<file path="src/rtl/plab5_mcore_acc_pkg.sv">
// Shared types and constants for the memory-request access controller.
// FSM encoding, deny-response constants, default secure window and message helpers.
package plab5_mcore_acc_pkg;

    typedef enum logic [1:0] {
        StIdle = 2'd0,
        StFwd  = 2'd1,
        StDeny = 2'd2
    } acc_state_e;

    localparam int unsigned MemTypeNbits = 3;
    localparam logic [MemTypeNbits-1:0] MemTypeRead = 3'd0;
    localparam int unsigned DenyLen = 0;

    localparam logic [31:0] SecBaseDefault  = 32'h0000_8000;
    localparam logic [31:0] SecBoundDefault = 32'h0000_FFFF;
    localparam logic [31:0] DenyDataDefault = 32'hDEAD_BEEF;

    // Width of the byte-length field carried in vc mem messages.
    function automatic int unsigned mem_len_nbits(input int unsigned data_nbits);
        return $clog2(data_nbits / 8);
    endfunction

endpackage

</file>
<file path="src/rtl/plab5_mcore_proc_req_acc_if.sv">
// Valid/ready message channel used for the processor, network and deny ports.
interface plab5_mcore_proc_req_acc_if #(
    parameter int unsigned p_msg_nbits = 77
);
    logic                   val;
    logic                   rdy;
    logic [p_msg_nbits-1:0] msg;

    modport master (output val, output msg, input rdy);
    modport slave  (input val, input msg, output rdy);
endinterface

</file>
<file path="src/rtl/plab5_mcore_acc_window_check.sv">
// Combinational secure-window comparator: deny an insecure access that lands
// inside the inclusive [p_sec_base, p_sec_bound] window.
module plab5_mcore_acc_window_check
    import plab5_mcore_acc_pkg::*;
#(
    parameter int unsigned              p_addr_nbits = 32,
    parameter logic [p_addr_nbits-1:0]  p_sec_base   = SecBaseDefault,
    parameter logic [p_addr_nbits-1:0]  p_sec_bound  = SecBoundDefault
) (
    input  logic [p_addr_nbits-1:0] addr_i,
    input  logic                    sec_level_i,
    output logic                    deny_o
);

    logic in_window;

    assign in_window = (addr_i >= p_sec_base) && (addr_i <= p_sec_bound);
    assign deny_o    = !sec_level_i && in_window;

endmodule

</file>
<file path="src/rtl/plab5_mcore_proc_req_acc.sv">
// Request-side access controller: forwards permitted requests with their security tag,
// answers denied ones locally. Optional deny-address audit: PLAB5_PROC_REQ_ACC_AUDIT_EN.
module plab5_mcore_proc_req_acc
    import plab5_mcore_acc_pkg::*;
#(
    parameter int unsigned              p_opaque_nbits = 8,
    parameter int unsigned              p_addr_nbits   = 32,
    parameter int unsigned              p_data_nbits   = 32,
    parameter logic [p_addr_nbits-1:0]  p_sec_base     = SecBaseDefault,
    parameter logic [p_addr_nbits-1:0]  p_sec_bound    = SecBoundDefault,
    parameter logic [p_data_nbits-1:0]  p_deny_data    = DenyDataDefault,
    parameter int unsigned              p_cnt_nbits    = 8
) (
    input  logic                              clk,
    input  logic                              reset_n,
    input  logic                              proc_sec_level,
    plab5_mcore_proc_req_acc_if.slave         proc_req,
    plab5_mcore_proc_req_acc_if.master        net_req,
    output logic                              net_req_sec_level,
    plab5_mcore_proc_req_acc_if.master        deny_resp,
    output logic [p_cnt_nbits-1:0]            deny_cnt,
    output logic                              deny_alarm,
    output logic [p_addr_nbits-1:0]           deny_addr
);

    localparam int unsigned LenW    = mem_len_nbits(p_data_nbits);
    localparam int unsigned AddrLsb = p_data_nbits + LenW;
    localparam int unsigned OpqLsb  = AddrLsb + p_addr_nbits;
    localparam int unsigned TypeLsb = OpqLsb + p_opaque_nbits;
    localparam int unsigned ReqW    = TypeLsb + MemTypeNbits;

    localparam logic [p_cnt_nbits-1:0] CntMax = '1;
    localparam logic [p_cnt_nbits-1:0] CntOne = p_cnt_nbits'(1);

    acc_state_e              state_q;
    logic [ReqW-1:0]         msg_q;
    logic                    sec_q;
    logic                    alarm_q;
    logic [p_cnt_nbits-1:0]  cnt_q;

    logic                    accept;
    logic                    req_deny;
    logic [p_addr_nbits-1:0] req_addr;

    assign req_addr = proc_req.msg[AddrLsb +: p_addr_nbits];

    plab5_mcore_acc_window_check #(
        .p_addr_nbits (p_addr_nbits),
        .p_sec_base   (p_sec_base),
        .p_sec_bound  (p_sec_bound)
    ) u_window_check (
        .addr_i      (req_addr),
        .sec_level_i (proc_sec_level),
        .deny_o      (req_deny)
    );

    // Ready whenever the buffer is empty or is being drained this cycle.
    always_comb begin
        case (state_q)
            StFwd:   proc_req.rdy = net_req.rdy;
            StDeny:  proc_req.rdy = deny_resp.rdy;
            default: proc_req.rdy = 1'b1;
        endcase
    end

    assign accept = proc_req.val && proc_req.rdy;

    always_ff @(posedge clk or negedge reset_n) begin
        if (!reset_n) begin
            state_q <= StIdle;
            msg_q   <= '0;
            sec_q   <= 1'b0;
            alarm_q <= 1'b0;
            cnt_q   <= '0;
        end else begin
            if (accept) begin
                msg_q   <= proc_req.msg;
                sec_q   <= proc_sec_level;
                state_q <= req_deny ? StDeny : StFwd;
                if (req_deny) begin
                    alarm_q <= 1'b1;
                    if (cnt_q != CntMax) begin
                        cnt_q <= cnt_q + CntOne;
                    end
                end
            end else if (state_q != StIdle && proc_req.rdy) begin
                state_q <= StIdle;
            end
        end
    end

    assign net_req.val       = (state_q == StFwd);
    assign net_req.msg       = msg_q;
    assign net_req_sec_level = sec_q;

    logic [MemTypeNbits-1:0]   held_type;
    logic [p_opaque_nbits-1:0] held_opq;
    logic [p_data_nbits-1:0]   deny_data;

    assign held_type = msg_q[TypeLsb +: MemTypeNbits];
    assign held_opq  = msg_q[OpqLsb +: p_opaque_nbits];
    assign deny_data = (held_type == MemTypeRead) ? p_deny_data : '0;

    assign deny_resp.val = (state_q == StDeny);
    assign deny_resp.msg = {held_type, held_opq, LenW'(DenyLen), deny_data};

    assign deny_cnt   = cnt_q;
    assign deny_alarm = alarm_q;

`ifdef PLAB5_PROC_REQ_ACC_AUDIT_EN
    logic [p_addr_nbits-1:0] deny_addr_q;

    always_ff @(posedge clk or negedge reset_n) begin
        if (!reset_n) begin
            deny_addr_q <= '0;
        end else if (accept && req_deny) begin
            deny_addr_q <= req_addr;
        end
    end

    assign deny_addr = deny_addr_q;
`else
    assign deny_addr = '0;
`endif

endmodule

</file>
<file path="src/flat_wrapper.sv">
// flat-port wrapper written by rule: the top's interface ports become plain ports
module plab5_mcore_proc_req_acc_flat import plab5_mcore_acc_pkg::*;
#(
    parameter int unsigned              p_opaque_nbits = 8,
    parameter int unsigned              p_addr_nbits   = 32,
    parameter int unsigned              p_data_nbits   = 32,
    parameter logic [p_addr_nbits-1:0]  p_sec_base     = SecBaseDefault,
    parameter logic [p_addr_nbits-1:0]  p_sec_bound    = SecBoundDefault,
    parameter logic [p_data_nbits-1:0]  p_deny_data    = DenyDataDefault,
    parameter int unsigned              p_cnt_nbits    = 8
)
  (clk, reset_n, proc_sec_level, net_req_sec_level, deny_cnt, deny_alarm, deny_addr, proc_req_val, proc_req_msg, proc_req_rdy, net_req_val, net_req_msg, net_req_rdy, deny_resp_val, deny_resp_msg, deny_resp_rdy);
  plab5_mcore_proc_req_acc_if #(.p_msg_nbits((77))) proc_req_i ();
  plab5_mcore_proc_req_acc_if #(.p_msg_nbits((77))) net_req_i ();
  plab5_mcore_proc_req_acc_if #(.p_msg_nbits((45))) deny_resp_i ();
  input  logic clk;
  input  logic reset_n;
  input  logic proc_sec_level;
  output logic net_req_sec_level;
  output logic [p_cnt_nbits-1:0] deny_cnt;
  output logic deny_alarm;
  output logic [p_addr_nbits-1:0] deny_addr;
  input wire logic [$bits(proc_req_i.val)-1:0] proc_req_val;
  input wire logic [$bits(proc_req_i.msg)-1:0] proc_req_msg;
  output wire logic [$bits(proc_req_i.rdy)-1:0] proc_req_rdy;
  output wire logic [$bits(net_req_i.val)-1:0] net_req_val;
  output wire logic [$bits(net_req_i.msg)-1:0] net_req_msg;
  input wire logic [$bits(net_req_i.rdy)-1:0] net_req_rdy;
  output wire logic [$bits(deny_resp_i.val)-1:0] deny_resp_val;
  output wire logic [$bits(deny_resp_i.msg)-1:0] deny_resp_msg;
  input wire logic [$bits(deny_resp_i.rdy)-1:0] deny_resp_rdy;
  assign proc_req_i.val = proc_req_val;
  assign proc_req_i.msg = proc_req_msg;
  assign proc_req_rdy = proc_req_i.rdy;
  assign net_req_val = net_req_i.val;
  assign net_req_msg = net_req_i.msg;
  assign net_req_i.rdy = net_req_rdy;
  assign deny_resp_val = deny_resp_i.val;
  assign deny_resp_msg = deny_resp_i.msg;
  assign deny_resp_i.rdy = deny_resp_rdy;
  plab5_mcore_proc_req_acc #(.p_opaque_nbits(p_opaque_nbits), .p_addr_nbits(p_addr_nbits), .p_data_nbits(p_data_nbits), .p_sec_base(p_sec_base), .p_sec_bound(p_sec_bound), .p_deny_data(p_deny_data), .p_cnt_nbits(p_cnt_nbits)) u_core (.clk(clk), .reset_n(reset_n), .proc_sec_level(proc_sec_level), .proc_req(proc_req_i), .net_req(net_req_i), .net_req_sec_level(net_req_sec_level), .deny_resp(deny_resp_i), .deny_cnt(deny_cnt), .deny_alarm(deny_alarm), .deny_addr(deny_addr));
endmodule
</file>
<file path="config.mk">
export PLATFORM = ihp-sg13g2
export DESIGN_NAME = plab5_mcore_proc_req_acc_flat
export DESIGN_NICKNAME = d
export VERILOG_FILES = /design/src/rtl/plab5_mcore_acc_pkg.sv /design/src/rtl/plab5_mcore_proc_req_acc_if.sv /design/src/rtl/plab5_mcore_acc_window_check.sv /design/src/rtl/plab5_mcore_proc_req_acc.sv /design/src/flat_wrapper.sv
export SDC_FILE = /design/constraint.sdc
export NUM_CORES = 1
export LEC_CHECK = 0
export BUFFER_PORTS_ARGS = -buffer_cell sg13g2_buf_2
export CAP_MARGIN = 20
export CORE_ASPECT_RATIO = 1.1
export CORE_MARGIN = 24
export CORE_UTILIZATION = 30
export DETAILED_ROUTE_END_ITERATION = 12
export GPL_ROUTABILITY_DRIVEN = 0
export GPL_TIMING_DRIVEN = 0
export SLEW_MARGIN = 0
export SYNTH_ARGS = -nofsm -noshare
export SYNTH_HDL_FRONTEND = slang
export SYNTH_SLANG_ARGS = --single-unit
</file>
<file path="constraint.sdc">
create_clock -name clk -period 1.4 [get_ports clk]
set_input_delay 0.21 -clock clk [delete_from_list [all_inputs] [get_ports clk]]
set_output_delay 0.21 -clock clk [all_outputs]
set_load 0.01 [all_outputs]
</file>
=== Word level (Yosys, flattened, before mapping) ===
Index checks and enable logic that the tools add are counted.

* Reductions and logical operators: 10
* Magnitude comparators: 2
* Add/sub/neg operators: 1
* Mux-type cells: 5
* Equal/unequal tests: 3

{| class="wikitable"
|+ Operators with widths
! cell !! count
|-
| 32-bit by 16-bit >= comparator with 1-bit output (second input constant) || 1
|-
| 32-bit by 16-bit less-or-equal comparator with 1-bit output (second input constant) || 1
|-
| 32-bit 2-to-1 mux || 1
|-
| 8-bit by 1-bit adder with 8-bit output (second input constant) || 1
|-
| 8-bit != test (second input constant) || 1
|-
| 2-bit 2-to-1 mux || 3
|-
| 1-bit logical AND || 4
|-
| 2-bit nonzero test || 2
|-
| 3-bit zero test || 1
|-
| 3-bit AND reduction || 1
|-
| 2-bit by 1-bit == test with 1-bit output (second input constant) || 1
|-
| 2-bit == test (second input constant) || 1
|-
| 1-bit one-hot mux with 2 select lines || 1
|-
| 2-bit AND reduction || 1
|-
| 1-bit zero test || 1
|}

* Output and inout bits: 167
* Input port bits: 83
* Flip-flop bits (word level): 89
* Word-level logic and storage cells: 26

=== Depth between registers and ports, before layout ===
Gate-level depths: netlist of the first run.

* Depth in word-level cells: 5
* Gate-level depth with buffers: 6
* Gate-level depth less buffers: 5

=== Modules after synthesis ===
From an unflattened synthesis of the first run, not the netlist that was laid out.

* Cells, all modules: 304
* Area total of the unflattened synthesis: 7010.8 um^2

{| class="wikitable"
|+ Modules (own cells, without submodules)
! module !! instances !! sequential area each (um^2) !! cells an instance !! area an instance (um^2)
|-
| plab5_mcore_proc_req_acc || 1 || 4360.0 || 297 || 6896.5
|-
| plab5_mcore_acc_window_check || 1 || 0.0 || 7 || 114.3
|}

=== Least setup slack after synthesis of the first run ===
No wires, ideal clock.

* Path kind: register to output
* Start point: register u_core.msg_q[76], in the netlist u_core.net_req.msg[76]
* End point: output deny_resp_msg[10]
* Cell stages (with the launch flop): 3
* Path buffers: 1
* Data required time: 1.190 ns
* Slack: 0.149 ns
* Data arrival time: 1.041 ns
* Cell sequence: dfrbpq_1 -> nor3_1 -> buf_1

* Word-level cells in the longest chain between the ends: 2

{| class="wikitable"
|+ Ends and longest elaborated chain
! item !! line !! source
|-
| start, declared || plab5_mcore_proc_req_acc.sv:36 || <nowiki>logic [ReqW-1:0] msg_q;</nowiki>
|-
| start signal, assigned || plab5_mcore_proc_req_acc.sv:77 || <nowiki>msg_q <= proc_req.msg;</nowiki>
|-
| 3-bit zero test || plab5_mcore_proc_req_acc.sv:102 || <nowiki>assign deny_data = (held_type == MemTypeRead) ? p_deny_data : '0;</nowiki>
|-
| 32-bit 2-to-1 mux || plab5_mcore_proc_req_acc.sv:102 ||
|-
| end, declared || flat_wrapper.sv:30 || <nowiki>output wire logic [$bits(deny_resp_i.msg)-1:0] deny_resp_msg;</nowiki>
|}

No other way between the ends.

=== Worst setup path after layout of the first run ===
* Start point: register u_core.state_q[0]
* End point: register u_core.msg_q[38], in the netlist u_core.net_req.msg[38]

* Word-level cells in the longest chain between the ends: 3
* Elaborated cells between the ends (all ways): 4
* Those cells by class: eq/ne (2); mux (1); reduce/logical (1)

{| class="wikitable"
|+ Ends and longest elaborated chain
! item !! line !! source
|-
| start, declared || plab5_mcore_proc_req_acc.sv:35 || <nowiki>acc_state_e state_q;</nowiki>
|-
| start signal, assigned || plab5_mcore_proc_req_acc.sv:70 || <nowiki>state_q <= StIdle;</nowiki>
|-
| start signal, assigned || plab5_mcore_proc_req_acc.sv:79 || <nowiki>state_q <= req_deny ? StDeny : StFwd;</nowiki>
|-
| start signal, assigned || plab5_mcore_proc_req_acc.sv:87 || <nowiki>state_q <= StIdle;</nowiki>
|-
| 2-bit == test / 2-bit by 1-bit == test with 1-bit output (equally long branches) || plab5_mcore_proc_req_acc.sv:59 || <nowiki>case (state_q)</nowiki>
|-
| 1-bit one-hot mux with 2 select lines (*) || plab5_mcore_proc_req_acc.sv:59 ||
|-
| 1-bit logical AND (*) || plab5_mcore_proc_req_acc.sv:66 || <nowiki>assign accept = proc_req.val && proc_req.rdy;</nowiki>
|}

Mark *: on every way between the ends. The rest lies on a longest branch, timed or not.
A chain may end at the register's enable or synchronous reset.

==> results.cfg, run 1 <==
[run_status]
status = complete, but fails checks
violations = max-fanout violations

[route]
avgViaCountPerCell = 4.83
drt_iter0_drc = 127
drt_wl_total_um = 19600
ant_nets = 0
drc = 0
dr_total_vias = 2905
wl_per_cell_um = 32.6
firstDrtPassIters = 4

[worst_setup_path]
cp_max_fo = 8
worstPathCellList = or2_1, a22oi_1, buf_4, buf_4, buf_4, buf_8, buf_8, buf_8, mux2_1
critPathSlowestCell = dfrbpq_1
worstPathRequired_ns = 1.57
reg2reg_slack_ns = 0.11
path_class = flop to flop
crit_arrival_ns = 1.46
end_kind = flop
startpoint_type = flop
max_stage_delay_ns = 0.19

[clocking]
clock-sinks = 89
cts.root.buffer_cell = buf_8
clk_path_buf_depth = 2
htreeDepth = 4
cts_tree = built
clkLatencyLatePin_ns = 0.29
clk_pin_slew_worst_paths_ns = 0.03
cts_buffers = 17
cts_setup_buffers = 0

[floorplanning]
start_util_pct = 31.0
nWellTaps = 0
ios = 250
fp.coreArea_mm2 = 0.0225
fp.dieW_um = 193
die_area_mm2 = 0.0401
std_cell_rows = 41
die_h_um = 208

[timing]
clock.fmax_mhz = 777
rsz0062_at_grt = no
relSlewSlack_pct = 89.9
finClkSkew_ns = 0.00366
fin_crit_ns = 1.29
setup_tns_ns = 0
fanout_violations = 1
setup_violations = 0
hold_violations = 0
fin_crit_sh_pct = 92.0
report.final.slew_viol_count = 0
worst_slew_pin_slew_ns = 0.254
holdWs_ns = 0.108

[global_routing]
grt_pass1_vias = 3317
grt_max_degree = 17
overflow = 0
antenna_found_initial = 0
grt_util_all_layers_pct = 6.42
grt_pass1_wl_um = 27200

[yosys]
ys_seq_elements = 89
ys_warn_count = 1
synth_cell_types = 27
postSynthAreaPerCell_um2 = 23.0
syn-cell-area_mm2 = 0.00696
synth_cells = 302
synthFlopType = dfrbpq_1
yosysSeqAreaShare_pct = 62.7

[layout]
layout_common_cells = buf_2, buf_1, dfrbpq_1, mux2_1, tielo
nNetsFinal = 680
layout_commonest_cell = buf_2
drive_gt1_share_pct = 40.5
antenna_cells_inserted = 0
syn_to_final_growth_pct = 46.5
stdcell_area_mm2 = 0.0102
utilization_pct = 45.3

[placement]
dp_hpwl_um = 16700
io_buffers = 207
placed_cell_area_mm2 = 0.00934

[power]
peakVddDrop_uv = 13600
finalPower_uw = 7510
p_leak_uw = 0.846
power.density_mw_per_mm2 = 737

[run]
cap_violations = 0

[hold_path]
hold_class = input pin to flop
## report_power, final
group | internal [uW] | switching, uW
Combinational | 583 | 485
Clock | 1720 | 802
Sequential | 3800 | 117
Total | 6110 | 1400
## Yosys cell counts, types with 2 or more instances
| cell | n | area share, % |
|---|---|---|
| buf_1 | 82 | 8.6 |
| xnor2_1 | 3 | 0.63 |
| nor2_1 | 2 | 0.21 |
| o21ai_1 | 3 | 0.39 |
| nor4_2 | 4 | 1.3 |
| nand3_1 | 6 | 0.78 |
| nand2_1 | 7 | 0.73 |
| nor2b_1 | 4 | 0.52 |
| or2_2 | 2 | 0.31 |
| dfrbpq_1 | 89 | 63 |
| inv_1 | 3 | 0.23 |
| nor3_1 | 2 | 0.26 |
| buf_4 | 2 | 0.42 |
| mux2_1 | 80 | 21 |
## kinds of logic after synthesis
family / count (synthesis) / synth area share (%)
multiplexers: 81 / 21.2
AO/OA/AOI/OAI: 5 / 0.678
other: 1 / 0.104
AND/OR/NAND/NOR: 34 / 5.22
buffers and inverters: 88 / 9.34
flip-flops: 89 / 62.7
XOR/XNOR: 4 / 0.835
## timing repair
| action | CTS | global route |
|---|---|---|
| hold buffers | 0 | 0 |
| endpoints found under the setup margin | 65 | 48 |
| resized for setup | 10 | 6 |
## sequential cells by signal, summed over array words and instances, names as in the netlist
signal and flops:
u_core.state_q 2, u_core.deny_alarm 1, u_core.net_req_sec_level 1, u_core.deny_cnt 8, u_core.net_req.msg 77
## per-stage QoR
stage / std cells / setup WS (ns)
floorplan: 343 / 0.149
global placement: 550 / -0.149
detailed placement: 578 / -0.545
CTS: 602 / 0.0242
global route: 602 / 0.0153
finish: 602 / 0.113
## per-layer routing
layer	global-route usage (%)	wire length, um	vias up
Metal5	0	0	-
Metal2	15.8	10600	1319
Metal3	10.5	9020	8
Metal1	-	-	1578
Metal4	0	51	0
## area by class of cell
cell class	count	area, um^2
clock inverter	7	38.1
tie	42	305
clock buffer	17	749
buffer	85	648
sequential	89	4360
timing repair buffer	235	2130
fill	1318	12300
multi-input combinational	124	1940
inverter	3	16.3
## final timing paths
path                                                    start                            endpoint  cells after the start
min                                          proc_req_msg[19]  u_core.net_req.msg[19]$_DFFE_PN0P_                      2
min reg2reg                u_core.net_req.msg[19]$_DFFE_PN0P_  u_core.net_req.msg[19]$_DFFE_PN0P_                      1
max in group asynchronous                             reset_n  u_core.net_req.msg[69]$_DFFE_PN0P_                      5
max reg2reg                     u_core.state_q[0]$_DFFE_PN0P_  u_core.net_req.msg[38]$_DFFE_PN0P_                      9
min in group asynchronous                             reset_n       u_core.state_q[0]$_DFFE_PN0P_                      2
max                             u_core.state_q[0]$_DFFE_PN0P_  u_core.net_req.msg[38]$_DFFE_PN0P_                      9
## critical path, delay by kind of cell (launching register included)
family / cells / cell delay [ns]
muxes: 1 / 0.15
and+or+nand+nor: 1 / 0.11
AOI/OAI and AO/OA: 1 / 0.09
buffers and inverters: 6 / 0.61
DFF: 1 / 0.19
(Power assumes the default switching activity.)
==> run 2, diff against run 1 <==
Settings changed: PLACE_DENSITY set to 0.6.
==> run 2 against run 1 <==
  * The flow still finishes with violations (max-fanout violations)
  * Clock skew decreased by 0.00088 ns
  * Count of clock-buffer cells in the layout unchanged
  * Fmax is 0.88% higher
  * Die area is the same
  * Sequential share of layout area up 0.15 points
  * Cell area shrank 0.36%
  * Setup slack better by 0.011 ns
  * Via count shrank 1.1%
  * Hold slack better by 0.0017 ns
  * Utilization is 0.16 points lower
  * Clock power is essentially flat
  * First-iteration DRC count shrank 24%
  * Highest routed layer unchanged
==> results.cfg, run 2 (synthesis results as in run 1) <==
[global_routing]
grt_pass1_wl_um = 26800
grt-busiest-layer = Metal2
grt.metal3_usage_pct = 10.2
overflow = 0
grt_util_all_layers_pct = 6.37
use_metal2_pct = 15.8
antenna_found_initial = 0
grt_max_degree = 17
grt_pass1_vias = 3206
use_metal4_pct = 0

[layout]
layout_common_cells = buf_2, buf_1, dfrbpq_1, mux2_1, tielo
utilization_pct = 45.2
syn_to_final_growth_pct = 45.9
stdcell_area_mm2 = 0.0102
antenna_cells_inserted = 0
nNetsFinal = 679
layout_commonest_cell = buf_2
largest_reg_flops = 77
drive_gt1_share_pct = 40.6

[floorplanning]
fp.dieW_um = 193
start_util_pct = 31.0
ios = 250
std_cell_rows = 41
nWellTaps = 0
die_h_um = 208
die_area_mm2 = 0.0401
fp.coreArea_mm2 = 0.0225

[clocking]
clock-sinks = 89
clk_path_buf_depth = 2
cts.root.buffer_cell = buf_8
htreeDepth = 4
clk_pin_slew_worst_paths_ns = 0.03
clkLatencyLatePin_ns = 0.29
cts_tree = built
cts.hold.buffers_added = 0
cts_buffers = 17

[timing]
fanout_violations = 1
hold_violations = 0
setup_violations = 0
rsz0062_at_grt = no
fin_crit_ns = 1.28
finClkSkew_ns = 0.00278
worst_slew_pin_slew_ns = 0.238
holdWs_ns = 0.109
fin_crit_sh_pct = 91.2
relSlewSlack_pct = 90.5
clock.fmax_mhz = 784
report.final.slew_viol_count = 0

[route]
drt_iter0_drc = 96
avgViaCountPerCell = 4.78
firstDrtPassIters = 4
drc = 0
wl_per_cell_um = 32.4
drt_wl_total_um = 19500
dr_total_vias = 2873
ant_nets = 0

[worst_setup_path]
worstRegToRegCells = 8
max_stage_delay_ns = 0.20
crit_arrival_ns = 1.07
critical_path_buf_inv_count = 4
cp.depth = 5
startpoint = u_core.net_req.msg[76]$_DFFE_PN0P_
path_class = flop to primary output
end_kind = primary output
crit_path_end = deny_resp_msg[23]
path_common_cell = buf_1
worstPathCellList = nor3_1, buf_1, buf_1, buf_1, buf_2
cp_max_fo = 8
r2r_end = u_core.net_req.msg[41]$_DFFE_PN0P_
startpoint_type = flop
worstPathRequired_ns = 1.19
reg2reg_slack_ns = 0.13
crit_family = buffers and inverters
critPathSlowestCell = dfrbpq_1
r2r_start = u_core.state_q[0]$_DFFE_PN0P_

[placement]
io_buffers = 207
placed_cell_area_mm2 = 0.00933
dp_hpwl_um = 16600

[power]
p_clk_share_pct = 33.7
p_int_uw = 6100
p_leak_uw = 0.852
peakVddDrop_uv = 4260
power_frac_seq_pct = 52.2
p_sw_uw = 1400
switching_share_pct = 18.7
power.density_mw_per_mm2 = 739
power.share.combinational_pct = 14.1

[run_status]
status = complete, but fails checks
violations = max-fanout violations

[run]
cap_violations = 0

[hold_path]
hold_class = input pin to flop
run 2: cell count changes in the layout (fill, tap and decap cells not counted):
| cell | previous run | this run |
|---|---|---|
| buf_1 | 101 | 100 |
| buf_2 | 213 | 215 |
| buf_8 | 4 | 2 |
run 2: per-layer routing:
| metal | vias up | routed length [um] |
|---|---|---|
| Metal5 | - | 0 |
| Metal4 | 0 | 93 |
| Metal3 | 8 | 8760 |
| Metal2 | 1293 | 10600 |
| Metal1 | 1572 | - |
run 2: metrics by stage:
step	setup slack [ns]	setup TNS [ns]	power [uW]	std cells
6_report	0.124	0	7500	601
3_3_place_gp	-0.176	-12.88	4970	550
2_1_floorplan	0.149	0	4400	343
4_1_cts	0.0508	0	7590	601
3_5_place_dp	-0.319	-13.30	5000	577
5_1_grt	0.0149	0	7810	601
run 2: worst min path at each step:
stage / startpoint / end / slack [ns] / depth (start not counted)
2_1_floorplan: u_core.deny_cnt[2]$_DFFE_PN0P_ / u_core.deny_cnt[2]$_DFFE_PN0P_ / 0.30 / 1
3_3_place_gp: u_core.deny_cnt[3]$_DFFE_PN0P_ / u_core.deny_cnt[3]$_DFFE_PN0P_ / 0.30 / 1
3_5_place_dp: u_core.deny_cnt[3]$_DFFE_PN0P_ / u_core.deny_cnt[3]$_DFFE_PN0P_ / 0.31 / 1
4_1_cts: proc_req_msg[66] / u_core.net_req.msg[66]$_DFFE_PN0P_ / 0.08 / 2
5_1_grt: proc_req_msg[20] / u_core.net_req.msg[20]$_DFFE_PN0P_ / 0.07 / 2
6_report: proc_req_msg[66] / u_core.net_req.msg[66]$_DFFE_PN0P_ / 0.11 / 2
run 2: final cells by class:
class | count | area [um^2]
Timing Repair Buffer | 234 | 2110
Clock inverter | 7 | 38.1
Inverter | 3 | 16.3
Buffer | 85 | 633
Tie cell | 42 | 305
Multi-Input combinational cell | 124 | 1940
Sequential cell | 89 | 4360
Fill cell | 1304 | 12300
Clock buffer | 17 | 749
run 2: worst reg2reg max path, stage delays in order (launching register included):
cell,delay (ns)
dfrbpq_1,0.19
or2_1,0.11
a22oi_1,0.10
buf_4,0.12
buf_4,0.12
buf_4,0.11
buf_2,0.12
buf_8,0.11
mux2_1,0.16
run 2: power by group through the flow:
stage          clock network (uW)  logic, uW  registers (uW)
2_1_floorplan                   0        404            3990
3_3_place_gp                    0       1030            3940
3_5_place_dp                    0       1060            3940
4_1_cts                      2600       1070            3920
5_1_grt                      2710       1150            3950
6_report                     2530       1060            3920
run 2: timing repair:
item | in CTS | in global routing
gates cloned | 0 | 0
setup buffers | 0 | 0
endpoints found under the setup margin | 64 | 23
gates resized for setup | 8 | 4
==> run 3, diff against run 2 <==
Clock period 1.4 ns to 1.2 ns, I/O delays scaled along.
==> run 3 against run 2 <==
  * The run still ends with max-fanout violations unresolved
  * Highest routed layer unchanged
  * Routed wire length is 0.90% higher
  * Combinational power is 24% higher
  * Die area stayed put
  * Critical path depth is 4 higher
  * Global-route usage is 0.064 points higher
  * Cell area is 2.9% higher
  * Final cell count is 0.67% higher
  * Sequential power is 17% higher
==> results.cfg, run 3 (synthesis results as in run 1) <==
[run_status]
status = complete, but fails checks
violations = max-fanout violations

[floorplanning]
start_util_pct = 31.0
die_area_mm2 = 0.0401
fp.dieW_um = 193
fp.coreArea_mm2 = 0.0225
std_cell_rows = 41
ios = 250
nWellTaps = 0
die_h_um = 208

[layout]
syn_to_final_growth_pct = 50.2
layout_common_cells = buf_2, buf_1, dfrbpq_1, mux2_1, tielo
multi_input_area_mm2 = 0.00195
layout_commonest_cell = buf_2
drive_gt1_share_pct = 41.8
fin_cells = 605
fillers = 1293
utilization_pct = 46.5
antenna_cells_inserted = 0
regArea_mm2 = 0.00437
largest_reg_flops = 77
nNetsFinal = 683

[timing]
holdWs_ns = 0.0778
setup_ws_ns = 0.0705
fin_crit_ns = 1.13
fanout_violations = 1
setup_tns_ns = 0
rsz0062_at_grt = yes
report.final.slew_viol_count = 0
hold_violations = 0
worst_slew_pin_slew_ns = 0.270
fin_crit_sh_pct = 94.1
clock.fmax_mhz = 885
finClkSkew_ns = 0.00250
relSlewSlack_pct = 89.2
setup_violations = 0

[worst_setup_path]
crit_family = buffers and inverters
startpoint_type = flop
worstPathRequired_ns = 1.37
end_kind = flop
worstPathCellList = or2_1, a22oi_1, buf_4, buf_16, buf_16, buf_16, buf_16, buf_16, mux2_1
critPathSlowestCell = dfrbpq_2
path_class = flop to flop
path_common_cell = buf_16
critical_path_buf_inv_count = 6
cp_max_fo = 8
max_stage_delay_ns = 0.19
crit_arrival_ns = 1.30

[global_routing]
antenna_found_initial = 0
overflow = 0
grt_util_all_layers_pct = 6.43
grt_pass1_wl_um = 27200
grt_max_degree = 17
grt_pass1_vias = 3269

[clocking]
cts_buffers = 17
clkLatencyLatePin_ns = 0.29
cts.root.buffer_cell = buf_8
clk_pin_slew_worst_paths_ns = 0.03
htreeDepth = 4
clock-sinks = 89
clk_path_buf_depth = 2
cts_tree = built

[placement]
place_inst = 577
place_ws_ns = -0.751
io_buffers = 207
dp_hpwl_um = 16700

[route]
wl_per_cell_um = 32.5
dr_total_vias = 2939
avgViaCountPerCell = 4.86
drt_iter0_drc = 85
ant_nets = 0
drc = 0
drt_wl_total_um = 19700
firstDrtPassIters = 4

[run]
cap_violations = 0

[hold_path]
hold_class = input pin to flop

[power]
p_leak_uw = 0.842
peakVddDrop_uv = 11700
power.density_mw_per_mm2 = 845
run 3: layout make-up:
type	instances	area share (%)
tie	42	2.92
buffer	85	6.72
inverter	3	0.156
multi-input combinational	124	18.6
sequential	89	41.8
clock inverter	7	0.365
timing repair buffer	238	22.2
clock buffer	17	7.17
run 3: final timing paths:
kind,from,endpoint,slack (ns),depth (start not counted)
hold / removal,proc_req_msg[23],u_core.net_req.msg[23]$_DFFE_PN0P_,0.08,2
setup / recovery,u_core.state_q[0]$_DFFE_PN0P_,u_core.net_req.msg[40]$_DFFE_PN0P_,0.07,9
min in group asynchronous,reset_n,u_core.deny_cnt[3]$_DFFE_PN0P_,0.27,2
max in group asynchronous,reset_n,u_core.deny_cnt[1]$_DFFE_PN0P_,0.37,4
setup reg to reg,u_core.state_q[0]$_DFFE_PN0P_,u_core.net_req.msg[40]$_DFFE_PN0P_,0.07,9
hold reg to reg,u_core.deny_cnt[2]$_DFFE_PN0P_,u_core.deny_cnt[2]$_DFFE_PN0P_,0.30,1
run 3: timing repair:
action                     4_1_cts  5_1_grt
setup endpoints to repair      103       81
hold buffers                     0        0
gates resized for setup         23       20
setup buffers                    1        4
pin swaps                        0        6
run 3: power breakdown:
group,total [uW],switching [uW],internal (uW)
registers,4570,134,4440
logic,1310,574,737
clock network,2940,932,2010
run 3: through the flow:
step,area [um^2],power [uW]
floorplan,7260,5130
global placement,9140,5800
detailed placement,9340,5840
CTS,10200,8850
global route,10400,9150
finish,10400,8830
run 3: per-layer routing:
metal | routed length (um) | part of all wire (%) | GRT usage (%) | vias up
Metal1 | - | - | - | 1585
Metal2 | 10800 | 55 | 16.3 | 1340
Metal3 | 8730 | 44 | 10.1 | 14
Metal4 | 198 | 1.0 | 0 | 0
Metal5 | 0 | 0 | 0 | -
